<file path="src/rtl/freq_gate_ctrl_if.sv">
// Control/result bundle between the frequency-counter sequencer and its user.
// Inputs run/trig/q come from the master side; the sequencer (slave) drives gate, latch and status.
interface freq_gate_ctrl_if #(
    parameter int unsigned WIDTH = 24
);
    logic             run;
    logic             trig;
    logic [WIDTH-1:0] q;
    logic             ena;
    logic             clr;
    logic             load;
    logic [WIDTH-1:0] dout;
    logic             valid;
    logic             busy;
    logic [2:0]       state;

    modport master (
        output run, trig, q,
        input  ena, clr, load, dout, valid, busy, state
    );

    modport slave (
        input  run, trig, q,
        output ena, clr, load, dout, valid, busy, state
    );
endinterface

</file>
<file path="src/rtl/freq_gate_ctrl.sv">
// Gate-window sequencer for a BCD frequency counter: clear, gate, settle, latch, hold.
// Latency: CLR_LEN+GATE_LEN+SETTLE_LEN+1+HOLD_LEN cycles per measurement; result valid on the first HOLD cycle.
// No backpressure: trig while busy is dropped, run is re-sampled only at the end of HOLD.
module freq_gate_ctrl #(
    parameter int unsigned GATE_LEN   = 16,
    parameter int unsigned CLR_LEN    = 2,
    parameter int unsigned HOLD_LEN   = 4,
    parameter int unsigned SETTLE_LEN = 2,
    parameter int unsigned WIDTH      = 24
) (
    input  logic           clk,
    input  logic           rst,
    freq_gate_ctrl_if.slave bus
);
    localparam logic [2:0] S_IDLE   = 3'd0;
    localparam logic [2:0] S_CLEAR  = 3'd1;
    localparam logic [2:0] S_GATE   = 3'd2;
    localparam logic [2:0] S_SETTLE = 3'd3;
    localparam logic [2:0] S_LATCH  = 3'd4;
    localparam logic [2:0] S_HOLD   = 3'd5;

    localparam logic [15:0] CLR_LD    = 16'(CLR_LEN - 1);
    localparam logic [15:0] GATE_LD   = 16'(GATE_LEN - 1);
    localparam logic [15:0] SETTLE_LD = 16'(SETTLE_LEN - 1);
    localparam logic [15:0] HOLD_LD   = 16'(HOLD_LEN - 1);

    logic [2:0]       state;
    logic [15:0]      timer;
    logic [WIDTH-1:0] dout_q;
    logic             valid_q;
    logic             timer_done;

    assign timer_done = (timer == 16'd0);

    always_ff @(posedge clk or posedge rst) begin
        if (rst) begin
            state   <= S_IDLE;
            timer   <= 16'd0;
            dout_q  <= '0;
            valid_q <= 1'b0;
        end else begin
            valid_q <= (state == S_LATCH);
            if (state == S_LATCH) begin
                dout_q <= bus.q;
            end
            case (state)
                S_IDLE: begin
                    if (bus.run || bus.trig) begin
                        state <= S_CLEAR;
                        timer <= CLR_LD;
                    end
                end
                S_CLEAR: begin
                    if (timer_done) begin
                        state <= S_GATE;
                        timer <= GATE_LD;
                    end else begin
                        timer <= timer - 16'd1;
                    end
                end
                S_GATE: begin
                    if (timer_done) begin
                        state <= S_SETTLE;
                        timer <= SETTLE_LD;
                    end else begin
                        timer <= timer - 16'd1;
                    end
                end
                S_SETTLE: begin
                    if (timer_done) begin
                        state <= S_LATCH;
                        timer <= 16'd0;
                    end else begin
                        timer <= timer - 16'd1;
                    end
                end
                S_LATCH: begin
                    state <= S_HOLD;
                    timer <= HOLD_LD;
                end
                S_HOLD: begin
                    // run is only looked at here, so a mid-measurement change takes effect after this result
                    if (timer_done) begin
                        if (bus.run) begin
                            state <= S_CLEAR;
                            timer <= CLR_LD;
                        end else begin
                            state <= S_IDLE;
                            timer <= 16'd0;
                        end
                    end else begin
                        timer <= timer - 16'd1;
                    end
                end
                default: begin
                    state <= S_IDLE;
                    timer <= 16'd0;
                end
            endcase
        end
    end

    assign bus.ena   = (state == S_GATE);
    assign bus.clr   = (state == S_IDLE) || (state == S_CLEAR);
    assign bus.load  = (state == S_LATCH);
    assign bus.busy  = (state != S_IDLE);
    assign bus.state = state;
    assign bus.dout  = dout_q;
    assign bus.valid = valid_q;
endmodule

</file>
<file path="src/flat_wrapper.sv">
// flat-port wrapper written by rule: the top's interface ports become plain ports
module freq_gate_ctrl_flat 
#(
    parameter int unsigned GATE_LEN   = 16,
    parameter int unsigned CLR_LEN    = 2,
    parameter int unsigned HOLD_LEN   = 4,
    parameter int unsigned SETTLE_LEN = 2,
    parameter int unsigned WIDTH      = 24
)
  (clk, rst, bus_run, bus_trig, bus_q, bus_ena, bus_clr, bus_load, bus_dout, bus_valid, bus_busy, bus_state);
  freq_gate_ctrl_if #(.WIDTH(WIDTH)) bus_i ();
  input  logic clk;
  input  logic rst;
  input wire logic [$bits(bus_i.run)-1:0] bus_run;
  input wire logic [$bits(bus_i.trig)-1:0] bus_trig;
  input wire logic [$bits(bus_i.q)-1:0] bus_q;
  output wire logic [$bits(bus_i.ena)-1:0] bus_ena;
  output wire logic [$bits(bus_i.clr)-1:0] bus_clr;
  output wire logic [$bits(bus_i.load)-1:0] bus_load;
  output wire logic [$bits(bus_i.dout)-1:0] bus_dout;
  output wire logic [$bits(bus_i.valid)-1:0] bus_valid;
  output wire logic [$bits(bus_i.busy)-1:0] bus_busy;
  output wire logic [$bits(bus_i.state)-1:0] bus_state;
  assign bus_i.run = bus_run;
  assign bus_i.trig = bus_trig;
  assign bus_i.q = bus_q;
  assign bus_ena = bus_i.ena;
  assign bus_clr = bus_i.clr;
  assign bus_load = bus_i.load;
  assign bus_dout = bus_i.dout;
  assign bus_valid = bus_i.valid;
  assign bus_busy = bus_i.busy;
  assign bus_state = bus_i.state;
  freq_gate_ctrl #(.GATE_LEN(GATE_LEN), .CLR_LEN(CLR_LEN), .HOLD_LEN(HOLD_LEN), .SETTLE_LEN(SETTLE_LEN), .WIDTH(WIDTH)) u_core (.clk(clk), .rst(rst), .bus(bus_i));
endmodule
</file>
<file path="config.mk">
export PLATFORM = asap7
export DESIGN_NAME = freq_gate_ctrl_flat
export DESIGN_NICKNAME = d
export VERILOG_FILES = /design/src/rtl/freq_gate_ctrl_if.sv /design/src/rtl/freq_gate_ctrl.sv /design/src/flat_wrapper.sv
export SDC_FILE = /design/constraint.sdc
export NUM_CORES = 1
export LEC_CHECK = 0
export ABC_AREA = 0
export BUFFER_PORTS_ARGS = -buffer_cell BUFx4_ASAP7_75t_R
export CAP_MARGIN = 20
export CORE_MARGIN = 1
export CORE_UTILIZATION = 51
export CORNER = WC
export CTS_BUF_LIST = BUFx8_ASAP7_75t_R
export CTS_CLUSTER_DIAMETER = 8
export DETAILED_ROUTE_END_ITERATION = 6
export GPL_ROUTABILITY_DRIVEN = 0
export PLACE_DENSITY = 0.91
export SLEW_MARGIN = 20
export SYNTH_ARGS = -nofsm -noshare
export SYNTH_HDL_FRONTEND = slang
export SYNTH_SLANG_ARGS = --single-unit
</file>
<file path="constraint.sdc">
# times in ps, capacitances in fF
create_clock -name clk -period 380 [get_ports clk]
set_input_delay 57 -clock clk [delete_from_list [all_inputs] [get_ports clk]]
set_output_delay 57 -clock clk [all_outputs]
set_load 0.5 [all_outputs]
</file>
==> results by group, run 1 <==
Status
  • Outcome: finished, violations left
  • Violated checks: setup timing

Timing
  • Final Setup Violations: 11
  • F_max: approximately 2.5 GHz
  • Final Hold Viols: 0
  • Slew HR: between 50% and 60%
  • Setup ws final: -17.8 ps
  • Final Slew Violations: 0
  • RSZ-0062 raised after global routing: yes
  • Worst hold margin: around 32 ps
  • Minimum clock period: about 400 ps
  • Final period util: 105%
  • Final setup skew: around 3.4 ps
  • Tightest Pin Transition: about 140 ps

Yosys
  • Yosys top cell area share: between 50 and 60%
  • Synthesized netlist cell count: ~210
  • YS warnings: 1
  • Post-synthesis cell type count: 31
  • Area leader, netlist: DFFASRHQNx1
  • Sequential share of the synthesized area: between 50 and 60%
  • Avg Cell Area, Syn: about 0.16 um2
  • Mapped Area: 32.9 um2
  • Area contributors post-synth: DFFASRHQNx1 51%, OA21x2 9.6%, OR3x1 6.9%, XNOR2x2 4.4%, INVx1 4.3%
  • Yosys reg bits: 44

Clock network
  • CTS tree: done
  • H-tree Lvls: 2
  • CTS Buf Count: 5
  • Clock transition at path regs: 24 ps
  • Worst-skew pair later-pin latency: around 67 ps
  • CTS root buf: BUFx8
  • CTS sink cnt: 44
  • Clk buf depth: 2

Detailed routing
  • Wire per inst: 1.75 um
  • Pre-antenna DRT Iters: 3
  • 1st-iter DRT viols: 55
  • Antenna viol nets, final: 0
  • DR WL M4: 105 um
  • M2 wire length: ~230 um
  • Total Wirelength: approximately 750 um
  • DR DRC count: 0
  • Vias: approximately 2600
  • M3 wire len: between 300 and 400 um
  • Mean number of vias per cell: roughly 6.2

Power and ir drop
  • Sw frac: around 33%
  • Leak Pwr: 556 nW
  • Power Density: between 10000 and 15000 nW/um2
  • Worst vdd ir: around 3.8 mV
  • Int Pwr: approximately 0.00046 W
  • Clk pwr share: between 10% and 20%
  • Logic pwr share: a little over three fifths
  • Flop pwr share: approximately 27%
  • Switch Pwr: around 0.00022 W

Die
  • Die Span X: ~10 um
  • Row count: 29
  • Core area: ~63 um2
  • Die Area: between 100 and 150 um2
  • Starting Density: a little over half
  • Ports: 60
  • Die H: 10.0 um

Hold path
  • Hold crit path type: in2async

Worst setup path
  • Critical Path Max Stage Delay: ~93 ps
  • Family with the most delay on the worst path: simple AND/OR/NAND/NOR gates
  • Worst Path Buf+Inv: 1
  • CP arrival: roughly 440 ps
  • Slowest cell on the critical path: DFFASRHQNx1
  • Largest fanout on the critical path: 4
  • Crit-path cells: AND4x2, AND5x2, BUFx6f, AND4x1, XNOR2x2, AND2x4
  • CP Launch Type: register
  • Crit path kind: reg2reg
  • Crit path capture type: register
  • Worst EP required: roughly 420 ps

Layout
  • Most frequent cells in the layout: 59 x BUFx4, 44 x DFFASRHQNx1, 44 x TIEHIx1, 36 x BUFx2, 31 x OA21x2
  • Fin util: between 70% and 80%
  • Most common cell after layout, fill and taps aside: BUFx4
  • Area grow syn2layout: 48.1%
  • Ratio of cells with drive above 1 in the final layout: a little over half
  • # nets final: around 400
  • Fin cells: 428
  • Diodes inserted: 0

Global route
  • Largest net degree at the start of global routing: 26
  • Global-route wire length before repair: between 1000 and 1500 um
  • Global route overflow: 0
  • Vias in the first global route: roughly 2400
  • GRT Overall Usage: just under 9%

Placed design
  • Dpl hpwl: about 510 um
  • Port Buffers: a little under 60
  • Placed cells: about 400

Run
  • Max cap viols: 0
==> cells in the mapped netlist, drive strengths merged <==
library cell  instances
AND3                  9
AND2                 12
AO221                 1
INV                  32
AO21                  6
AOI21                 6
OR3                  27
MAJ                   1
OA21                 31
TIEHI                 1
NAND2                 3
DFFASRHQN            44
BUF                  12
NOR2                  3
AND5                  4
XNOR2                10
OA22                  1
NAND3                 1
AND4                  5
OAI21                 3
==> layer usage <==
layer  track usage (%)  up-vias  share of wire [%]
M6                   0        0                  0
M5                2.04        0                3.7
M2                19.7     1408                 30
M7                   0        -                  0
M3                18.4      229                 52
M4                2.65       35                 14
M1                   -      971                  -
==> worst reg2reg max path: stages (launching register included) <==
cell and delay (ps):
DFFASRHQNx1 93, AND4x2 62, AND5x2 72, BUFx6f 32
AND4x1 47, XNOR2x2 36, AND2x4 27
==> through the flow <==
stage,power (W),setup slack (ps),TNS [ps],cell area [um2]
floorplan,0.000435,-18.6,-162,35.0
global placement,0.000549,-18.4,-409,44.7
detailed placement,0.000554,-25.5,-611,44.7
CTS,0.000661,-13.8,-74.6,47.7
global route,0.000703,-22.7,-177,48.7
finish,0.000680,-17.8,-93.8,48.7
==> cell type report <==
type | count | area (um2)
well taps | 58 | 1.69
fillers | 281 | 13.9
inverters | 32 | 1.44
tie cells | 44 | 1.92
clock inverters | 2 | 0.146
clock buffers | 5 | 0.875
repair buffers | 119 | 11.8
flip-flops and latches | 44 | 16.7
multi-input cells | 124 | 14.1
==> worst paths after layout <==
kind	depth (start not counted)	to	slack, ps	startpoint
min in group clk	3	u_core.bus.dout[16]	64	bus_q[16]
min	2	u_core.timer[13]	32	rst
max in group asynchronous	3	u_core.bus.dout[11]	240	rst
min reg2reg	2	u_core.timer[15]	106	u_core.timer[15]
max reg2reg	6	u_core.timer[13]	-18	u_core.timer[1]
max	6	u_core.timer[13]	-18	u_core.timer[1]
==> power groups by stage <==
stage	logic (W)	registers, W	clock network (W)
floorplan	0.000247	0.000188	0
global placement	0.000362	0.000187	0
detailed placement	0.000366	0.000188	0
CTS	0.000406	0.000183	0.0000715
global route	0.000442	0.000186	0.0000753
finish	0.000425	0.000184	0.0000713
==> state kept, by name (all words and copies together), names as in the netlist <==
register / count
u_core.bus.state: 3
u_core.timer: 16
u_core.bus.dout: 24
u_core.bus.valid: 1
==> cell families (layout without fill, tap and decap cells) <==
kind of cell	count (synthesis)	after routing	share of synthesized area, %
AOI/OAI and AO/OA	48	48	15.4
DFF	44	44	50.8
xor gates and xnor gates	10	10	4.92
buffers and inverters	44	158	8.12
other	1	44	0.133
and+or+nand+nor	64	65	20.3
adders and majority gates	1	1	0.399
==> repair_timing <==
item                       CTS  global route
gates cloned                 2             0
gates resized for setup     23            10
setup endpoints to repair   44            21
pin swaps                   12             8
hold buffers                 0             0
setup buffers               11             9
Power figures use the tool's default switching activity.
==> inputs of run 2 (changes only) <==
--- a/config.mk
+++ b/config.mk
@@ -6,16 +6,16 @@
 export NUM_CORES = 1
 export LEC_CHECK = 0
 export ABC_AREA = 0
-export BUFFER_PORTS_ARGS = -buffer_cell BUFx4_ASAP7_75t_R
 export CAP_MARGIN = 20
 export CORE_MARGIN = 1
-export CORE_UTILIZATION = 51
+export CORE_UTILIZATION = 58
 export CORNER = WC
 export CTS_BUF_LIST = BUFx8_ASAP7_75t_R
 export CTS_CLUSTER_DIAMETER = 8
 export DETAILED_ROUTE_END_ITERATION = 6
+export DONT_BUFFER_PORTS = 1
 export GPL_ROUTABILITY_DRIVEN = 0
-export PLACE_DENSITY = 0.91
+export PLACE_DENSITY = 0.9
 export SLEW_MARGIN = 20
 export SYNTH_ARGS = -nofsm -noshare
 export SYNTH_HDL_FRONTEND = slang
==> run 2 against run 1 <==
Effect of this change:
- sequential share of layout area up 6.2 points
- sequential power about the same
- the run still ends with setup timing unresolved
- utilization down 1.9 points
- routed wire length down 9.9%
- final area down 15%
==> results by group, run 2 (synthesized netlist as in run 1, its figures left out) <==
Status
  • Violated checks: setup timing (unchanged)
  • Outcome: finished, violations left (unchanged)

Run
  • Max cap viols: 0 (unchanged)

Timing
  • Final Setup Violations: 19 (was 11)
  • Final setup skew: 3.67 ps (was 3.43 ps)
  • Final Slew Violations: 0 (unchanged)
  • Tightest Pin Transition: 160 ps (was 143 ps)
  • Slew HR: 50.0% (was 55.2%)
  • Final Hold Viols: 0 (unchanged)
  • Minimum clock period: 396 ps (was 398 ps)
  • RSZ-0062 raised after global routing: yes (unchanged)
  • Final period util: 104% (was 105%)
  • Worst hold margin: 28.2 ps (was 31.9 ps)
  • F_max: 2.53 GHz (was 2.51 GHz)
  • Setup ws final: -15.6 ps (was -17.8 ps)

Clock network
  • H-tree Lvls: 2 (unchanged)
  • CTS root buf: BUFx8 (unchanged)
  • Worst-skew pair later-pin latency: 68 ps (was 67 ps)
  • CTS sink cnt: 44 (unchanged)
  • Clock transition at path regs: 24 ps (about the same)
  • CTS tree: done (unchanged)
  • CTS Buf Count: 5 (unchanged)
  • Clk buf depth: 2 (unchanged)

Worst setup path
  • Critical Path Max Stage Delay: 104 ps (was 93 ps)
  • Slowest cell on the critical path: DFFASRHQNx1 (unchanged)
  • Worst EP required: 419 ps (was 418 ps)
  • Crit path kind: reg2reg (unchanged)
  • Most frequent cell on the critical path: OR3x1
  • CP Launch Type: register (unchanged)
  • Largest fanout on the critical path: 4 (unchanged)
  • CP arrival: 435 ps (was 436 ps)
  • Crit path capture type: register (unchanged)
  • Crit-path cells: BUFx3, BUFx4f, XNOR2x2, OR3x1, AOI21x1, OR3x1, OA21x2 (was AND4x2, AND5x2, BUFx6f, AND4x1, XNOR2x2, AND2x4)

Global route
  • Global-route wire length before repair: 1020 um (was 1130 um)
  • M4 Use GR: 2.66% (was 2.65%)
  • GRT Overall Usage: 9.06% (was 8.78%)
  • GR Layer Usage M2: 18.7% (was 19.7%)
  • M3 Usage GRT: 19.2% (was 18.4%)
  • Gr busiest metal: M3 (was M2)
  • Global route overflow: 0 (unchanged)
  • Vias in the first global route: 2120 (was 2411)
  • Largest net degree at the start of global routing: 26 (unchanged)

Die
  • Die Area: 90.8 um2 (was 101 um2)
  • Ports: 60 (unchanged)
  • Core area: 54.3 um2 (was 62.6 um2)
  • Starting Density: 60.5% (was 52.5%)
  • Die Span X: 9.53 um (was 10.0 um)
  • Die H: 9.53 um (was 10.0 um)
  • Row count: 27 (was 29)

Layout
  • Most frequent cells in the layout: 44 x DFFASRHQNx1, 44 x TIEHIx1, 34 x BUFx2, 31 x INVx1, 31 x OA21x2 (was 59 x BUFx4, 44 x DFFASRHQNx1, 44 x TIEHIx1, 36 x BUFx2, 31 x OA21x2)
  • Ratio of cells with drive above 1 in the final layout: 42.1% (was 53.0%)
  • FF+latch area: 16.7 um2 (unchanged)
  • Multi-input logic area: 14.1 um2 (unchanged)
  • Final instance area: 41.2 um2 (was 48.7 um2)
  • Filler cells: 224 (was 281)
  • Max reg flops: 24 (unchanged)
  • Area grow syn2layout: 25.5% (was 48.1%)
  • # nets final: 329 (was 398)
  • Diodes inserted: 0 (unchanged)

Placed design
  • Port Buffers: 0 (was 59)
  • Worst Setup Slack post-DPL: -33.4 ps (was -25.5 ps)
  • Dpl hpwl: 452 um (was 509 um)
  • Dpl cell area: 38.3 um2 (was 44.7 um2)

Power and ir drop
  • Power Density: 14400 nW/um2 (was 14000 nW/um2)
  • Leak Pwr: 425 nW (was 556 nW)
  • Worst vdd ir: 4.38 mV (was 3.85 mV)
  • Tot Pwr: 0.000593 W (was 0.000680 W)

Detailed routing
  • Mean number of vias per cell: 6.58 (was 6.18)
  • DR DRC count: 0 (unchanged)
  • 1st-iter DRT viols: 67 (was 55)
  • Vias: 2343 (was 2643)
  • Antenna viol nets, final: 0 (unchanged)
  • Wire per inst: 1.90 um (was 1.75 um)
  • Pre-antenna DRT Iters: 4 (was 3)
  • Total Wirelength: 677 um (was 751 um)

Hold path
  • Hold crit path type: in2async (unchanged)
==> run 2: cell count changes in the layout (fill, tap and decap cells not counted), moves of 2 or more <==
cell and change:
BUFx2 -2, BUFx4 -59, INVx2 +2, BUFx6f -9, INVx3 -2
==> run 2: metal layers <==
layer  wire [um]  part of all wire (%)
M2           201                    30
M4            82                    12
M5            41                   6.1
M3           353                    52
M7             0                     0
M6             0                     0
==> run 2: worst paths after layout <==
check                      slack (ps)  cells after the start           startpoint                  end
setup / recovery                  -16                      7  u_core.bus.state[1]      u_core.timer[0]
hold / removal                     28                      2                  rst   u_core.bus.dout[1]
setup reg to reg                  -16                      7  u_core.bus.state[1]      u_core.timer[0]
hold reg to reg                   107                      2  u_core.bus.dout[14]  u_core.bus.dout[14]
max in group asynchronous         222                      3                  rst  u_core.bus.dout[13]
min in group clk                   29                      2            bus_q[18]  u_core.bus.dout[18]
==> run 2: worst max-delay path, delay by kind of cell (launching register included) <==
kind	cells	cell delay (ps)
buffers and inverters	2	80
AOI/OAI and AO/OA	2	51
xor gates and xnor gates	1	55
DFF	1	104
and+or+nand+nor	2	76
==> run 2: area by class of cell <==
cell class | count | share of cell area [%]
clock inverter | 3 | 0.424
timing repair buffer | 50 | 10.8
clock buffer | 5 | 2.12
sequential | 44 | 40.5
tie | 44 | 4.67
multi-input combinational | 124 | 34.2
inverter | 32 | 3.47
tap | 54 | 3.82
==> run 2: what timing repair did <==
item                                    CTS  global route
gates cloned                              1             0
setup buffers                             5             6
endpoints found under the setup margin   37            23
pin swaps                                 6             3
hold buffers                              1             0
hold endpoints to repair                 23             0
gates resized for setup                  16             7
==> run 2: through the flow <==
stage                     std cells  utilization [%]  setup TNS, ps
after floorplan                 255                -           -162
after global placement          335             70.6           -338
after detailed placement        335             70.6           -473
after CTS                       350             74.7          -42.7
after global routing            356             75.9           -362
final                           356             75.9           -202
==> run 2: power by group <==
group	internal, W	switching, W	leakage (nW)	total [W]
combinational	0.000182	0.000156	302	0.000337
sequential	0.000167	0.0000175	104	0.000185
clock	0.0000368	0.0000342	18.6	0.0000711
==> inputs of run 3 (changes only) <==
==> constraint.sdc (replaced) <==
# times in ps, capacitances in fF
create_clock -name clk -period 360 [get_ports clk]
set_input_delay 54 -clock clk [delete_from_list [all_inputs] [get_ports clk]]
set_output_delay 54 -clock clk [all_outputs]
set_load 0.5 [all_outputs]
==> run 3 against run 2 <==
Effect of this change:
- the run still ends with setup timing unresolved
- first-iteration DRC count is 48% lower
- clock power is 9.7% higher
- clock-buffer cell count stayed put
- routed wire length is 2.2% higher
- register-to-register slack worse by 19 ps
- non-clock buffer count is 17 higher
- total power is 12% higher
- global-route usage is 0.084 points higher
==> results by group, run 3 (synthesized netlist as in run 1, its figures left out) <==
Status
  • Outcome: finished, violations left (unchanged)
  • Violated checks: setup timing (unchanged)

Detailed routing
  • Mean number of vias per cell: 6.60 (was 6.58)
  • M2 wire length: 195 um (was 201 um)
  • M3 wire len: 347 um (was 353 um)
  • Pre-antenna DRT Iters: 2 (was 4)
  • DR WL M4: 109 um (was 82 um)
  • 1st-iter DRT viols: 35 (was 67)
  • Wire per inst: 1.86 um (was 1.90 um)
  • Total Wirelength: 692 um (was 677 um)
  • DR DRC count: 0 (unchanged)
  • Antenna viol nets, final: 0 (unchanged)
  • Vias: 2461 (was 2343)

Timing
  • Post-route setup TNS: -522 ps (was -202 ps)
  • Final Setup Violations: 21 (was 19)
  • RSZ-0062 raised after global routing: yes (unchanged)
  • F_max: 2.53 GHz (about the same)
  • Minimum clock period: 395 ps (was 396 ps)
  • Final Hold Viols: 0 (unchanged)
  • Final setup skew: 3.31 ps (was 3.67 ps)
  • Setup ws final: -34.9 ps (was -15.6 ps)
  • Tightest Pin Transition: 199 ps (was 160 ps)
  • Final Slew Violations: 0 (unchanged)
  • Slew HR: 37.7% (was 50.0%)
  • Final period util: 110% (was 104%)

Layout
  • # nets final: 346 (was 329)
  • Diodes inserted: 0 (unchanged)
  • Area grow syn2layout: 31.6% (was 25.5%)
  • Ratio of cells with drive above 1 in the final layout: 45.8% (was 42.1%)
  • Most frequent cells in the layout: 44 x DFFASRHQNx1, 44 x TIEHIx1, 36 x BUFx2, 31 x OA21x2, 29 x INVx1 (was 44 x DFFASRHQNx1, 44 x TIEHIx1, 34 x BUFx2, 31 x INVx1, 31 x OA21x2)
  • Max reg flops: 24 (unchanged)

Clock network
  • H-tree Lvls: 2 (unchanged)
  • CTS sink cnt: 44 (unchanged)
  • CTS Buf Count: 5 (unchanged)
  • Worst-skew pair later-pin latency: 69 ps (was 68 ps)
  • CTS root buf: BUFx8 (unchanged)
  • CTS tree: done (unchanged)
  • Clk buf depth: 2 (unchanged)
  • Clock transition at path regs: 26 ps (was 24 ps)

Power and ir drop
  • Power Density: 15400 nW/um2 (was 14400 nW/um2)
  • Int Pwr: 0.000439 W (was 0.000385 W)
  • Flop pwr share: 29.1% (was 31.1%)
  • Clk pwr share: 11.7% (was 12.0%)
  • Logic pwr share: 59.2% (was 56.9%)
  • Sw frac: 34.2% (was 35.0%)
  • Switch Pwr: 0.000228 W (was 0.000207 W)
  • Leak Pwr: 471 nW (was 425 nW)
  • Worst vdd ir: 4.76 mV (was 4.38 mV)
  • Tot Pwr: 0.000667 W (was 0.000593 W)

Die
  • Row count: 27 (unchanged)
  • Die H: 9.53 um (unchanged)
  • Die Span X: 9.53 um (unchanged)
  • Die Area: 90.8 um2 (unchanged)
  • Starting Density: 60.5% (unchanged)
  • Core area: 54.3 um2 (unchanged)
  • Ports: 60 (unchanged)

Worst setup path
  • Largest fanout on the critical path: 5 (was 4)
  • Worst EP required: 400 ps (was 419 ps)
  • CP arrival: 435 ps (about the same)
  • Crit path capture type: register (unchanged)
  • Crit path kind: reg2reg (unchanged)
  • CP Launch Type: register (unchanged)

Global route
  • GRT Overall Usage: 9.15% (was 9.06%)
  • Vias in the first global route: 2168 (was 2120)
  • Global-route wire length before repair: 1020 um (unchanged)
  • Largest net degree at the start of global routing: 45 (was 26)
  • Global route overflow: 0 (unchanged)

Hold path
  • Hold crit path type: in2async (unchanged)

Placed design
  • Dpl hpwl: 454 um (was 452 um)
  • Port Buffers: 0 (unchanged)

Run
  • Max cap viols: 0 (unchanged)
## run 3: cell count changes in the layout (fill, tap and decap cells not counted)
cell / change
INVx2: -1
INVx3: +3
BUFx6f: +12
BUFx5: -1
BUFx12f: -1
INVx1: -2
BUFx3: +5
BUFx2: +2
## run 3: cell type report
| type | count | area [um2] |
|---|---|---|
| fill | 196 | 11.1 |
| tap | 54 | 1.57 |
| tie | 44 | 1.92 |
| multi-input combinational | 124 | 14.1 |
| sequential | 44 | 16.7 |
| timing repair buffer | 67 | 6.42 |
| inverter | 32 | 1.46 |
| clock buffer | 5 | 0.875 |
| clock inverter | 3 | 0.219 |
## run 3: critical path, cell delays in order, from the launching register on
cell,delay [ps]
DFFASRHQNx1,95
AND4x2,62
AND5x2,75
BUFx3,35
AND3x1,38
XNOR2x2,35
AND2x4,26
## run 3: per-stage QoR
stage | hold WS (ps) | cell area (um2) | std cells | worst slack, ps | utilization, %
detailed placement | 100 | 38.7 | 338 | -66.4 | 71.2
floorplan | 92.8 | 35.0 | 255 | -38.4 | -
global placement | 97.9 | 38.7 | 338 | -53.4 | 71.2
global route | 23.1 | 43.3 | 373 | -41.5 | 79.6
finish | 20.1 | 43.3 | 373 | -34.9 | 79.6
CTS | 23.4 | 41.8 | 360 | -31.1 | 76.9
## run 3: power by group through the flow
| stage | Combinational [W] | Clock [W] | Sequential (W) |
|---|---|---|---|
| after floorplan | 0.000261 | 0 | 0.000199 |
| after global placement | 0.000313 | 0 | 0.000198 |
| after detailed placement | 0.000319 | 0 | 0.000199 |
| after CTS | 0.000360 | 0.0000778 | 0.000194 |
| after global routing | 0.000409 | 0.0000808 | 0.000196 |
| final | 0.000395 | 0.0000780 | 0.000194 |
## run 3: per-layer routing
layer | global-route usage, % | part of all wire (%) | vias up
M7 | 0 | 0 | -
M6 | 0 | 0 | 0
M5 | 4.22 | 5.8 | 0
M4 | 3.31 | 16 | 46
M3 | 18.7 | 50 | 230
M2 | 18.7 | 28 | 1317
M1 | - | - | 868
## run 3: path summary, 6_finish.rpt
path	start	to	slack (ps)	cells past startpoint
worst min-delay path	rst	u_core.timer[11]	20	2
min in group clk	bus_q[18]	u_core.bus.dout[18]	23	2
max in group asynchronous	rst	u_core.timer[0]	289	2
worst max register to register	u_core.timer[1]	u_core.timer[12]	-35	6
worst min register to register	u_core.timer[15]	u_core.timer[15]	100	2
worst max-delay path	u_core.timer[1]	u_core.timer[12]	-35	6
## run 3: repair_timing
item	4_1_cts	5_1_grt
setup buffers	10	13
resized for setup	26	22
setup endpoints to repair	48	23
pin swaps	10	15
hold buffers	0	0
cloned	4	0
